==> config.mk <==
export PLATFORM = asap7
export DESIGN_NAME = dmem_port_sched
export DESIGN_NICKNAME = d
export VERILOG_FILES = /design/src/rtl/dmem_port_sched_pkg.sv /design/src/rtl/dmem_rr_pick.sv /design/src/rtl/dmem_port_sched.sv
export SDC_FILE = /design/constraint.sdc
export NUM_CORES = 1
export LEC_CHECK = 0
export BUFFER_PORTS_ARGS = -buffer_cell BUFx4_ASAP7_75t_R
export CAP_MARGIN = 10
export CORE_MARGIN = 2
export CORE_UTILIZATION = 30
export CORNER = WC
export DETAILED_ROUTE_END_ITERATION = 8
export GPL_TIMING_DRIVEN = 0
export PLACE_DENSITY = 0.57
export SLEW_MARGIN = 10
export SYNTH_ARGS = -nofsm -noshare
export SYNTH_HDL_FRONTEND = slang
export SYNTH_SLANG_ARGS = --single-unit
export TNS_END_PERCENT = 10
==> constraint.sdc <==
# times in ps, capacitances in fF
create_clock -name clock -period 900 [get_ports clock]
set_input_delay 180 -clock clock [delete_from_list [all_inputs] [get_ports clock]]
set_output_delay 180 -clock clock [all_outputs]
set_load 1 [all_outputs]
==> src/rtl/dmem_port_sched_pkg.sv <==
// Shared TPU data-memory types: the address word, the scheduler state
// enumeration and the number of data-memory requesters per direction.
package pkg_tpu;

   typedef logic [31:0] address_t;

   localparam int NUM_DMEM_REQ = 3;

   typedef enum logic [1:0] {
      IDLE    = 2'd0,
      GRANT   = 2'd1,
      RUN     = 2'd2,
      RELEASE = 2'd3
   } sched_state_t;

endpackage

==> src/rtl/dmem_rr_pick.sv <==
// Combinational cyclic priority pick: the first requester at or after the
// pointer (wrapping around) wins. Index 0 is lane 1, 1 is lane 2 and
// 2 is the external router port.
module dmem_rr_pick #(
   parameter int NUM_REQ = 3
) (
   input  logic [NUM_REQ-1:0] req_i,
   input  logic [1:0]         ptr_i,
   output logic               valid_o,
   output logic [1:0]         idx_o
);

   int          j;
   logic [1:0]  jIdx;

   // Scan from the farthest offset down to offset zero so the requester
   // closest to the pointer overwrites any later one and wins.
   always_comb begin
      valid_o = 1'b0;
      idx_o   = 2'd0;
      j       = 0;
      jIdx    = 2'd0;
      for (int k = NUM_REQ - 1; k >= 0; k--) begin
         j = int'(ptr_i) + k;
         if (j >= NUM_REQ) begin
            j = j - NUM_REQ;
         end
         jIdx = 2'(j);
         if (req_i[jIdx]) begin
            valid_o = 1'b1;
            idx_o   = jIdx;
         end
      end
   end

endmodule

==> src/rtl/dmem_port_sched.sv <==
// Round-robin access scheduler for one direction of the TPU data memory.
// Grants one requester, latches its length/stride/base, pulses O_Start to
// the address generator, counts accepted beats and pulses O_End on release.
// Optional feature macro: DMEM_SCHED_WATCHDOG_EN adds an idle-beat watchdog
// that aborts a transfer after WDOG_CYCLES stalled RUN cycles.
module dmem_port_sched
   import pkg_tpu::*;
#(
   parameter int NUM_REQ     = NUM_DMEM_REQ,
   parameter int WDOG_CYCLES = 256
) (
   input  logic               clock,
   input  logic               reset,
   input  logic [NUM_REQ-1:0] I_Req,
   input  address_t           I_Length    [NUM_REQ],
   input  address_t           I_Stride    [NUM_REQ],
   input  address_t           I_Base_Addr [NUM_REQ],
   input  logic               I_Beat,
   output logic [NUM_REQ-1:0] O_Grant,
   output logic               O_GrantVld,
   output logic [1:0]         O_GrantNo,
   output address_t           O_Length,
   output address_t           O_Stride,
   output address_t           O_Base_Addr,
   output logic               O_Start,
   output logic               O_End,
   output logic               O_Busy,
   output logic               O_Abort
);

   sched_state_t        state_q,   state_d;
   logic [1:0]          ptr_q,     ptr_d;
   logic [NUM_REQ-1:0]  grant_q,   grant_d;
   logic [1:0]          grantNo_q, grantNo_d;
   address_t            length_q,  length_d;
   address_t            stride_q,  stride_d;
   address_t            base_q,    base_d;
   address_t            count_q,   count_d;
   logic                pickVld;
   logic [1:0]          pickIdx;

`ifdef DMEM_SCHED_WATCHDOG_EN
   address_t            idle_q,    idle_d;
   logic                abort_q,   abort_d;
`endif

   dmem_rr_pick #(
      .NUM_REQ (NUM_REQ)
   ) u_pick (
      .req_i   (I_Req),
      .ptr_i   (ptr_q),
      .valid_o (pickVld),
      .idx_o   (pickIdx)
   );

   // Next-state logic: arbitrate in IDLE, configure in GRANT, count beats in RUN.
   always_comb begin
      state_d   = state_q;
      ptr_d     = ptr_q;
      grant_d   = grant_q;
      grantNo_d = grantNo_q;
      length_d  = length_q;
      stride_d  = stride_q;
      base_d    = base_q;
      count_d   = count_q;
`ifdef DMEM_SCHED_WATCHDOG_EN
      idle_d    = idle_q;
      abort_d   = 1'b0;
`endif
      case (state_q)
         IDLE: begin
            if (pickVld) begin
               state_d          = GRANT;
               grant_d          = '0;
               grant_d[pickIdx] = 1'b1;
               grantNo_d        = pickIdx;
               length_d         = I_Length[pickIdx];
               stride_d         = I_Stride[pickIdx];
               base_d           = I_Base_Addr[pickIdx];
            end
         end
         GRANT: begin
            count_d = '0;
`ifdef DMEM_SCHED_WATCHDOG_EN
            idle_d  = '0;
`endif
            if (length_q == '0) begin
               state_d = RELEASE;
            end else begin
               state_d = RUN;
            end
         end
         RUN: begin
            if (I_Beat) begin
`ifdef DMEM_SCHED_WATCHDOG_EN
               idle_d = '0;
`endif
               if (count_q == length_q - address_t'(1)) begin
                  state_d = RELEASE;
               end else begin
                  count_d = count_q + address_t'(1);
               end
            end
`ifdef DMEM_SCHED_WATCHDOG_EN
            else if (idle_q == address_t'(WDOG_CYCLES - 1)) begin
               state_d = RELEASE;
               abort_d = 1'b1;
            end else begin
               idle_d = idle_q + address_t'(1);
            end
`endif
         end
         RELEASE: begin
            state_d = IDLE;
            grant_d = '0;
            if (grantNo_q == 2'(NUM_REQ - 1)) begin
               ptr_d = 2'd0;
            end else begin
               ptr_d = grantNo_q + 2'd1;
            end
         end
         default: begin
            state_d = IDLE;
         end
      endcase
   end

   // State registers with synchronous reset; reset abandons any transfer.
   always_ff @(posedge clock) begin
      if (reset) begin
         state_q   <= IDLE;
         ptr_q     <= 2'd0;
         grant_q   <= '0;
         grantNo_q <= 2'd0;
         length_q  <= '0;
         stride_q  <= '0;
         base_q    <= '0;
         count_q   <= '0;
`ifdef DMEM_SCHED_WATCHDOG_EN
         idle_q    <= '0;
         abort_q   <= 1'b0;
`endif
      end else begin
         state_q   <= state_d;
         ptr_q     <= ptr_d;
         grant_q   <= grant_d;
         grantNo_q <= grantNo_d;
         length_q  <= length_d;
         stride_q  <= stride_d;
         base_q    <= base_d;
         count_q   <= count_d;
`ifdef DMEM_SCHED_WATCHDOG_EN
         idle_q    <= idle_d;
         abort_q   <= abort_d;
`endif
      end
   end

   assign O_Grant     = grant_q;
   assign O_GrantVld  = |grant_q;
   assign O_GrantNo   = grantNo_q;
   assign O_Length    = length_q;
   assign O_Stride    = stride_q;
   assign O_Base_Addr = base_q;
   assign O_Start     = (state_q == GRANT);
   assign O_End       = (state_q == RELEASE);
   assign O_Busy      = (state_q != IDLE);

`ifdef DMEM_SCHED_WATCHDOG_EN
   assign O_Abort = abort_q;
`else
   logic unusedWdog;
   assign unusedWdog = ^WDOG_CYCLES;
   assign O_Abort    = 1'b0;
`endif

endmodule

==> summary.md, run 1 <==
| Metric | Value |
|---|---|
| Outcome | `finished, final reports clean` |
| Resize count post-CTS | `0` |
| GR Util All Layers | `0.09812` |
| Startpoint of the most critical register-to-register path | `O_Length[0]` |
| X dimension of the die | `26.55 um` |
| Clock Tree Root | `BUFx8` |
| Leading post-synthesis cells by cell area | `DFFHQNx1, AND2x2, OA222x2` |
| Period Utilization, post-route | `0.8670` |
| Number of buffers inserted for hold repair after clock tree synthesis | `0` |
| Global-route wire length before repair | `8246 um` |
| Number of distinct library cells after synthesis | `between 40 and 50` |
| Count of buffers from port buffering | `398` |
| Clock Tree Buf Depth | `2` |
| Max-capacitance violation count | `0` |
| Vias after detailed routing | `13918` |
| Max Slew Vio Count | `0` |
| Synthesized area divided by synthesized cell count | `~0.12 um^2` |
| Final sum of negative setup slack | `0 ps` |
| Detail-routed net length per standard cell | `3.099 um` |
| Unrepaired setup endpoints after global routing | `false` |
| Total I/O pin count | `400` |
| Number of remaining DRC errors | `0` |
| Final Setup Violations | `0` |
| P per Cell Area | `roughly 3400 nW/um^2` |
| Endpoint type of the worst setup path | `flip-flop` |
| Type of the tightest min-delay check | `reg2reg` |
| Number of cells on the worst hold path | `2` |
| Most common cell after layout, fill and taps aside | `BUFx4` |
| H-Tree Level Count | `4` |
| Worst skew pair latency | `121 ps` |
| Leakage | `approximately 2800 nW` |
| HPWL reported at the end of detailed placement | `4872 um` |
| CTS tree | `built` |
| Type of element launching the critical path | `flip-flop` |
| Iteration count of the initial detailed-routing pass | `4` |
| Final ANT Viol Nets | `0` |
| Relative slew margins | `0.3657` |
| Tightest Pin Transition | `203.0 ps` |
| Final critical path time including I/O delays and setup | `780.3 ps` |
| DRT iter0 DRCs | `between 200 and 300` |
| Sink of the worst hold path | `O_Stride[11]` |
| Sequential element share of the synthesized area | `0.2620` |
| Fraction of synthesized cell area taken by the top area cell type | `0.2620` |
| Post-synthesis instance area | `between 150 and 200 um^2` |
| Global-route congestion overflow total | `0` |
| Number of global-route vias before repair | `12956` |
| Data arrival time of the critical path | `873 ps` |
| Count of final hold-check violations | `0` |
| Origin of the worst min-delay path | `O_Stride[11]` |
| Fraction of final layout cells sized beyond drive strength 1 | `0.5127` |
| Required time reported for the critical path endpoint | `992 ps` |
| Clock-pin slew on the worst setup and hold paths | `19 ps` |
| Dominant cell type by area after synthesis | `DFFHQNx1` |
| Maximum number of pins on one net before global-route repair | `17` |
| Flip-flop and latch count after synthesis | `between 100 and 150` |
| Vias per Instance | `7.364` |
| Final Wtd Congestion | `0.5978` |
| Setup slack of the worst register-to-register path | `roughly 120 ps` |
| CORE AREA | `between 400 and 500 um^2` |
| FF-to-FF End | `count_q[26]` |
| Diode insertion count for antenna repair | `0` |
| Total wire length after detailed routing | `5858 um` |
| Most frequent cells in the layout | `BUFx4, INVx1, AND2x2` |
| Layout Area Growth over Synthesis | `34.81%` |
| Number of buffers inserted to repair setup after CTS | `0` |
| Synth Instances | `1296` |
| Net count, final | `2007` |
| Fmax | `1282 MHz` |
| TritonCTS buffer count | `17` |
| Count of clock tree sinks | `137` |
| Final worst clock skew | `about 11 ps` |
| Logic depth of the worst register-to-register path | `10` |
| Classification of the worst setup path | `reg2reg` |
| Fill cell instance count of the final layout | `2567` |
| Final Hold Slack | `104.6 ps` |
| Peak supply drop | `1300 uV` |
| Peak fanout along the critical path | `10` |
| Die Ht | `about 27 um` |
| Starting Density | `0.3066` |
| Number of warnings issued by yosys | `1` |
| # rows | `82` |
| Die Footprint | `704.7 um^2` |
| Syn nets | `1590` |
cells in the mapped netlist (all sizes together):
| library cell | number |
|---|---|
| OA211 | 4 |
| AO31 | 2 |
| BUF | 103 |
| XNOR2 | 30 |
| NAND2 | 17 |
| AND4 | 31 |
| XOR2 | 31 |
| DFFHQN | 137 |
| AOI221 | 3 |
| OA222 | 63 |
| AO32 | 1 |
| OR3 | 30 |
| AND2 | 180 |
| AOI22 | 2 |
| AO22 | 12 |
| INV | 198 |
| AO21 | 79 |
| OA33 | 2 |
| OA22 | 1 |
| OR2 | 13 |
| AOI211 | 2 |
| AO211 | 1 |
| OA31 | 14 |
| TIELO | 1 |
| OAI21 | 6 |
| OA21 | 7 |
| AOI21 | 68 |
| NOR2 | 92 |
| NAND3 | 7 |
| OR4 | 7 |
| AND5 | 21 |
| AND3 | 74 |
| NOR3 | 2 |
| OR5 | 10 |
| AO221 | 45 |
worst max-delay path, cell delays in order, from the launching register on:
cell      delay, ps
DFFHQNx1        125
AND4x1           84
BUFx6f           42
AND3x1           55
AND5x1           78
XOR2x2           47
OR5x1            63
OR5x1            71
BUFx3            44
AOI21x1          64
OA222x2          70
stage by stage:
| stage | cell area [um^2] | worst slack, ps | total power [mW] | util | std cells |
|---|---|---|---|---|---|
| CTS | 205.6 | 118.5 | 0.6965 | 0.4134 | 1890 |
| floorplan | 152.5 | 215.1 | 0.3999 | - | 1296 |
| global placement | 197.9 | 125.1 | 0.4958 | 0.3979 | 1858 |
| finish | 205.6 | 119.7 | 0.6934 | 0.4134 | 1890 |
| global route | 205.6 | 106.6 | 0.7158 | 0.4134 | 1890 |
| detailed placement | 197.9 | 122.7 | 0.4965 | 0.3979 | 1858 |
layout make-up:
| cell class | instances | area, um^2 | share of cell area |
|---|---|---|---|
| clock inverters | 10 | 1.152 | 0.005602 |
| plain buffers | 103 | 7.961 | 0.03872 |
| inverters | 198 | 8.661 | 0.04212 |
| flip-flops and latches | 137 | 39.95 | 0.1943 |
| clock buffers | 22 | 6.532 | 0.03177 |
| repair buffers | 398 | 40.62 | 0.1976 |
| tie cells | 1 | 0.04374 | 0.0002128 |
| multi-input cells | 857 | 95.89 | 0.4664 |
| well taps | 164 | 4.782 | 0.02326 |
registers in the layout, indices dropped and copies added, names as in the netlist:
signal,cells
O_Base_Addr,32
O_Grant,3
O_GrantNo,2
O_Length,32
O_Stride,32
count_q,32
ptr_q,2
state_q,2
kinds of logic after synthesis:
logic type,count (synthesis),synth area share
AO/OA/AOI/OAI,312,0.2718
XOR/XNOR,61,0.06415
buffers and inverters,301,0.1090
flip-flops,137,0.2620
other,1,0.0002868
AND/OR/NAND/NOR,484,0.2928
worst max-delay path by stage:
stage | start | endpoint | slack [ps] | cells after the start
2_1_floorplan | O_Length[7] | count_q[16] | 215 | 9
3_3_place_gp | O_Length[0] | count_q[26] | 125 | 10
3_5_place_dp | O_Length[0] | count_q[26] | 123 | 10
4_1_cts | O_Length[0] | count_q[26] | 118 | 10
5_1_grt | O_Length[0] | count_q[26] | 107 | 10
6_report | O_Length[0] | count_q[26] | 120 | 10
per-layer routing:
metal | vias to the layer above | routed length (um) | track usage
M7 | - | 0 | 0
M6 | 0 | 0 | 0
M3 | 984 | 2361 | 0.1643
M4 | 263 | 856 | 0.07597
M5 | 2 | 531 | 0.05335
M2 | 7314 | 2109 | 0.1961
M1 | 5355 | - | -
power breakdown:
part | switching, mW | leakage [nW] | internal (mW)
logic | 0.137 | 2250 | 0.164
clock network | 0.0735 | 158 | 0.127
registers | 0.0167 | 367 | 0.172
total | 0.227 | 2770 | 0.464
Note: power is estimated with default switching activity, not from simulation.
==> run 2: changes to the inputs <==
Clock period 900 ps to 780 ps, I/O delays scaled along.
==> run 2 against run 1 <==
  * Global-route usage did not move
  * Worst hold slack stayed put
  * Worst setup slack worse by 110 ps
  * Die area is the same
  * Largest power group unchanged
==> summary.md, run 2 (synthesized netlist as in run 1, its figures left out) <==
| Metric | Value |
|---|---|
| Max Slew Vio Count | `0` |
| Max-capacitance violation count | `0` |
| Diode insertion count for antenna repair | `0` |
| Peak supply drop | `1500 uV` |
| Vias after detailed routing | `13912` |
| Count of final hold-check violations | `0` |
| CORE AREA | `497.4 um^2` |
| Data arrival time of the critical path | `859 ps` |
| Fill cell instance count of the final layout | `2567` |
| Flip-flop and latch area | `about 40 um^2` |
| Clock Tree Root | `BUFx8` |
| Clock Tree Buf Depth | `2` |
| HPWL reported at the end of detailed placement | `roughly 4900 um` |
| Final ANT Viol Nets | `0` |
| DP Cell Count | `1858` |
| P per Cell Area | `3889 nW/um^2` |
| Length of routed wiring on M2 | `around 2100 um` |
| Detail-routed net length per standard cell | `3.098 um` |
| GR Util All Layers | `0.09812` |
| DRT iter0 DRCs | `255` |
| Final Setup Violations | `0` |
| Fraction of final layout cells sized beyond drive strength 1 | `0.5151` |
| Leakage | `about 2800 nW` |
| Crit-path cells | `AND3x1 -> BUFx3 -> AND3x1 -> AND5x1 -> XOR2x2 -> OR5x1 -> OR5x1 -> BUFx3 -> AOI21x1 -> OA222x2` |
| H-Tree Level Count | `4` |
| Overall power of the completed layout | `0.7998 mW` |
| Classification of the worst setup path | `reg2reg` |
| # rows | `just over 80` |
| Final critical path time including I/O delays and setup | `767.2 ps` |
| Tightest Pin Transition | `203.0 ps` |
| Origin of the worst min-delay path | `O_Stride[11]` |
| Final Wtd Congestion | `between 0.5 and 0.6` |
| Global-route wire length before repair | `8246 um` |
| Critical path origin | `O_Length[6]` |
| FF-to-FF End | `count_q[26]` |
| Endpoint type of the worst setup path | `flip-flop` |
| Unrepaired setup endpoints after global routing | `false` |
| Number of remaining DRC errors | `0` |
| Peak fanout along the critical path | `10` |
| Required time reported for the critical path endpoint | `872 ps` |
| Count of clock tree sinks | `137` |
| Number of global-route vias before repair | `12956` |
| Final worst clock skew | `11.16 ps` |
| Type of element launching the critical path | `flip-flop` |
| Layout Area Growth over Synthesis | `34.85%` |
| Total M3 wirelength after detailed routing | `2360 um` |
| DR WL M4 | `between 800 and 900 um` |
| X dimension of the die | `26.55 um` |
| Startpoint of the most critical register-to-register path | `O_Length[6]` |
| Iteration count of the initial detailed-routing pass | `4` |
| Global-route congestion overflow total | `0` |
| Vias per Instance | `7.361` |
| Largest stage delay on the critical path | `122 ps` |
| Maximum number of pins on one net before global-route repair | `17` |
| Fmax | `1303 MHz` |
| Count of buffers from port buffering | `398` |
| Total wire length after detailed routing | `5856 um` |
| Resize count post-CTS | `1` |
| Multi-input logic area | `95.91 um^2` |
| Most common cell after layout, fill and taps aside | `BUFx4` |
| Total I/O pin count | `400` |
| Outcome | `finished, final reports clean` |
| Die Ht | `roughly 27 um` |
| Number of buffers inserted to repair setup after CTS | `0` |
| Period Utilization, post-route | `0.9836` |
| Number of buffers inserted for hold repair after clock tree synthesis | `0` |
| Type of the tightest min-delay check | `reg2reg` |
| CTS tree | `built` |
| TritonCTS buffer count | `17` |
| Number of cells on the worst hold path | `2` |
| Clock-pin slew on the worst setup and hold paths | `19 ps` |
| Final sum of negative setup slack | `0 ps` |
| Setup slack of the worst register-to-register path | `13 ps` |
| Worst skew pair latency | `121 ps` |
| Logic depth of the worst register-to-register path | `10` |
| Starting Density | `0.3066` |
| Finished Layout Cells | `1890` |
| Relative slew margins | `0.3657` |
| Net count, final | `about 2000` |
| Max stage delay cell, worst path | `DFFHQNx1` |
| Die Footprint | `704.7 um^2` |
| Sink of the worst hold path | `O_Stride[11]` |
| Most frequent cells in the layout | `BUFx4, INVx1, AND2x2` |
run 2: per-stage QoR:
| stage | worst slack, ps | area (um^2) | hold slack [ps] | util |
|---|---|---|---|---|
| finish | 12.81 | 205.7 | 104.6 | 0.4135 |
| global route | 1.547 | 205.7 | 101.8 | 0.4135 |
| CTS | 8.003 | 205.6 | 103.6 | 0.4134 |
| detailed placement | 2.699 | 197.9 | 102.9 | 0.3979 |
| global placement | 5.121 | 197.9 | 104.9 | 0.3979 |
| floorplan | 95.10 | 152.5 | 92.44 | - |
run 2: power by group:
group | switching (mW) | internal, mW
registers | 0.0193 | 0.199
clock network | 0.0848 | 0.147
logic | 0.158 | 0.189
total | 0.262 | 0.535
run 2: worst max path at each step:
stage,endpoint,slack (ps),cells after the start
floorplan,count_q[16],95,9
global placement,count_q[26],5,10
detailed placement,count_q[26],3,10
CTS,count_q[26],8,10
global route,count_q[26],2,10
finish,count_q[26],13,10
run 2: area by class of cell:
class / instances / area share
clock inverters: 10 / 0.005601
flip-flops and latches: 137 / 0.1945
tie cells: 1 / 0.0002127
inverters: 198 / 0.04211
repair buffers: 398 / 0.1975
well taps: 164 / 0.02325
clock buffers: 22 / 0.03176
multi-input cells: 857 / 0.4664
plain buffers: 103 / 0.03871
run 2: critical path: cells and delay by family (launching register included):
family / cells / cell delay [ps]
simple gates: 5 / 336
compound gates: 2 / 134
flops: 1 / 122
buf+inv: 2 / 92
xor+xnor: 1 / 47
run 2: metal layers:
layer / share of wire / global-route usage
M4: 0.15 / 0.07597
M5: 0.091 / 0.05335
M7: 0 / 0
M6: 0 / 0
M2: 0.36 / 0.1961
M3: 0.40 / 0.1643
==> run 3: changes to the inputs <==
Settings changed: PLACE_DENSITY 0.57 to 0.54.
==> run 3 against run 2 <==
  * Maximum frequency down 0.52%
  * Sequential power barely moved
  * Count of clock-buffer cells in the layout up 2
  * First-iteration DRC count is 10% higher
  * Non-clock buffer count did not move
  * Via count decreased by 0.45%
  * Register-to-register slack lost 4 ps
  * Clock skew fell by 1.4 ps
  * Power shrank 1.1%
  * Cell count about the same
  * Worst setup slack got worse by 4.0 ps
  * Design area is 0.21% lower
==> summary.md, run 3 (synthesized netlist as in run 1, its figures left out) <==
| Metric | Value |
|---|---|
| Maximum number of pins on one net before global-route repair | `17` |
| GR Util All Layers | `0.09845` |
| Total I/O pin count | `400` |
| Endpoint type of the worst setup path | `flip-flop` |
| Setup slack of the worst register-to-register path | `9 ps` |
| Starting Density | `0.3066` |
| Type of element launching the critical path | `flip-flop` |
| Number of global-route vias before repair | `about 13000` |
| Required time reported for the critical path endpoint | `slightly below 900 ps` |
| Max Slew Vio Count | `0` |
| Max-capacitance violation count | `0` |
| Number of buffers inserted for hold repair after clock tree synthesis | `0` |
| Fraction of final layout cells sized beyond drive strength 1 | `0.5142` |
| Die Ht | `around 27 um` |
| Number of remaining DRC errors | `0` |
| Count of final hold-check violations | `0` |
| Share of the core filled with cells in the final layout | `0.4126` |
| Final Setup Violations | `0` |
| HPWL reported at the end of detailed placement | `4976 um` |
| Net count, final | `about 2000` |
| Crit path max-delay family | `simple AND/OR/NAND/NOR gates` |
| Vias after detailed routing | `13849` |
| Most frequent cells in the layout | `BUFx4, INVx1, AND2x2` |
| DRT iter0 DRCs | `281` |
| Final critical path time including I/O delays and setup | `771.2 ps` |
| TritonCTS buffer count | `17` |
| Origin of the worst min-delay path | `O_Grant[0]` |
| Peak fanout along the critical path | `9` |
| Stages on worst setup path | `9` |
| Clock Tree Buf Depth | `2` |
| P per Cell Area | `around 3900 nW/um^2` |
| Total wire length after detailed routing | `5919 um` |
| Fmax | `~1300 MHz` |
| Crit-path cells | `AND3x1 -> AND4x1 -> AND4x1 -> XNOR2x2 -> OR5x1 -> OR5x1 -> BUFx3 -> AOI21x1 -> OA222x2` |
| Count of clock tree sinks | `137` |
| H-Tree Level Count | `4` |
| Period Utilization, post-route | `0.9887` |
| Number of buffers inserted to repair setup after CTS | `0` |
| Total M3 wirelength after detailed routing | `2397 um` |
| Max stage delay cell, worst path | `DFFHQNx1` |
| Detail-routed net length per standard cell | `~3.1 um` |
| Type of the tightest min-delay check | `reg2reg` |
| Logic depth of the worst register-to-register path | `9` |
| Final ANT Viol Nets | `0` |
| Diode insertion count for antenna repair | `0` |
| Most common cell after layout, fill and taps aside | `BUFx4` |
| Number of cells on the worst hold path | `2` |
| Fill cell instance count of the final layout | `2538` |
| Outcome | `finished, final reports clean` |
| Count of buffers from port buffering | `398` |
| Global-route wire length before repair | `8304 um` |
| Worst skew pair latency | `116 ps` |
| Resize count post-CTS | `0` |
| Layout Area Growth over Synthesis | `34.56%` |
| Iteration count of the initial detailed-routing pass | `4` |
| Leakage | `approximately 2800 nW` |
| Startpoint of the most critical register-to-register path | `O_Length[7]` |
| CP bufs+invs | `1` |
| Relative slew margins | `0.4632` |
| Unrepaired setup endpoints after global routing | `false` |
| Final sum of negative setup slack | `0 ps` |
| Global-route congestion overflow total | `0` |
| Tightest Pin Transition | `171.8 ps` |
| Peak supply drop | `1642 uV` |
| Largest stage delay on the critical path | `116 ps` |
| FF-to-FF End | `count_q[29]` |
| Clock-pin slew on the worst setup and hold paths | `about 19 ps` |
| Data arrival time of the critical path | `859 ps` |
| Vias per Instance | `7.331` |
| Sink of the worst hold path | `O_Grant[0]` |
| CTS tree | `built` |
| X dimension of the die | `26.55 um` |
| Flip-flop and latch area | `39.99 um^2` |
| Die Footprint | `about 700 um^2` |
| Length of routed wiring on M2 | `~2100 um` |
| Clock Tree Root | `BUFx8` |
| Multi-input logic area | `95.89 um^2` |
| CORE AREA | `between 400 and 500 um^2` |
| Classification of the worst setup path | `reg2reg` |
| Final worst clock skew | `9.761 ps` |
| # rows | `82` |
| Final Wtd Congestion | `0.6118` |
| DR WL M4 | `about 850 um` |
## run 3: worst max-delay path by stage
stage | start | to | slack, ps
detailed placement | O_Length[0] | count_q[16] | 6
CTS | O_Length[0] | count_q[26] | 8
global placement | O_Length[0] | count_q[26] | 6
global route | O_Length[7] | count_q[26] | 0.2
finish | O_Length[7] | count_q[29] | 9
floorplan | O_Length[7] | count_q[16] | 95
## run 3: where the power goes
group          switching, mW  internal, mW
sequential            0.0190         0.199
combinational          0.158         0.189
clock                 0.0784         0.145
## run 3: metrics by stage
step | std cells | hold WS, ps | cell area [um^2] | worst slack (ps) | total power [mW]
after floorplan | 1296 | 92.44 | 152.5 | 95.10 | 0.4611
after global placement | 1858 | 103.8 | 197.9 | 5.566 | 0.5730
after detailed placement | 1858 | 103.5 | 197.9 | 6.491 | 0.5731
after CTS | 1889 | 104.8 | 205.2 | 7.952 | 0.7959
after global routing | 1889 | 106.1 | 205.2 | 0.1810 | 0.8180
final | 1889 | 103.8 | 205.2 | 8.787 | 0.7913
## run 3: routing by layer
metal | GRT usage | share of wire
M2 | 0.1914 | 0.35
M3 | 0.1675 | 0.40
M4 | 0.07384 | 0.14
M5 | 0.05860 | 0.097
M6 | 0 | 0
M7 | 0 | 0
## run 3: cell type report
| type | instances | area share |
|---|---|---|
| flip-flops and latches | 137 | 0.1949 |
| clock buffers | 24 | 0.03226 |
| tie cells | 1 | 0.0002131 |
| repair buffers | 398 | 0.1979 |
| multi-input cells | 857 | 0.4673 |
| inverters | 198 | 0.04220 |
| well taps | 164 | 0.02330 |
| clock inverters | 7 | 0.003126 |
| plain buffers | 103 | 0.03879 |
## run 3: worst reg2reg max path, stage by stage (launching register included)
cell and delay, ps:
DFFHQNx1 116, AND3x1 91, AND4x1 90, AND4x1 71, XNOR2x2 59, OR5x1 67
OR5x1 73, BUFx3 45, AOI21x1 65, OA222x2 70
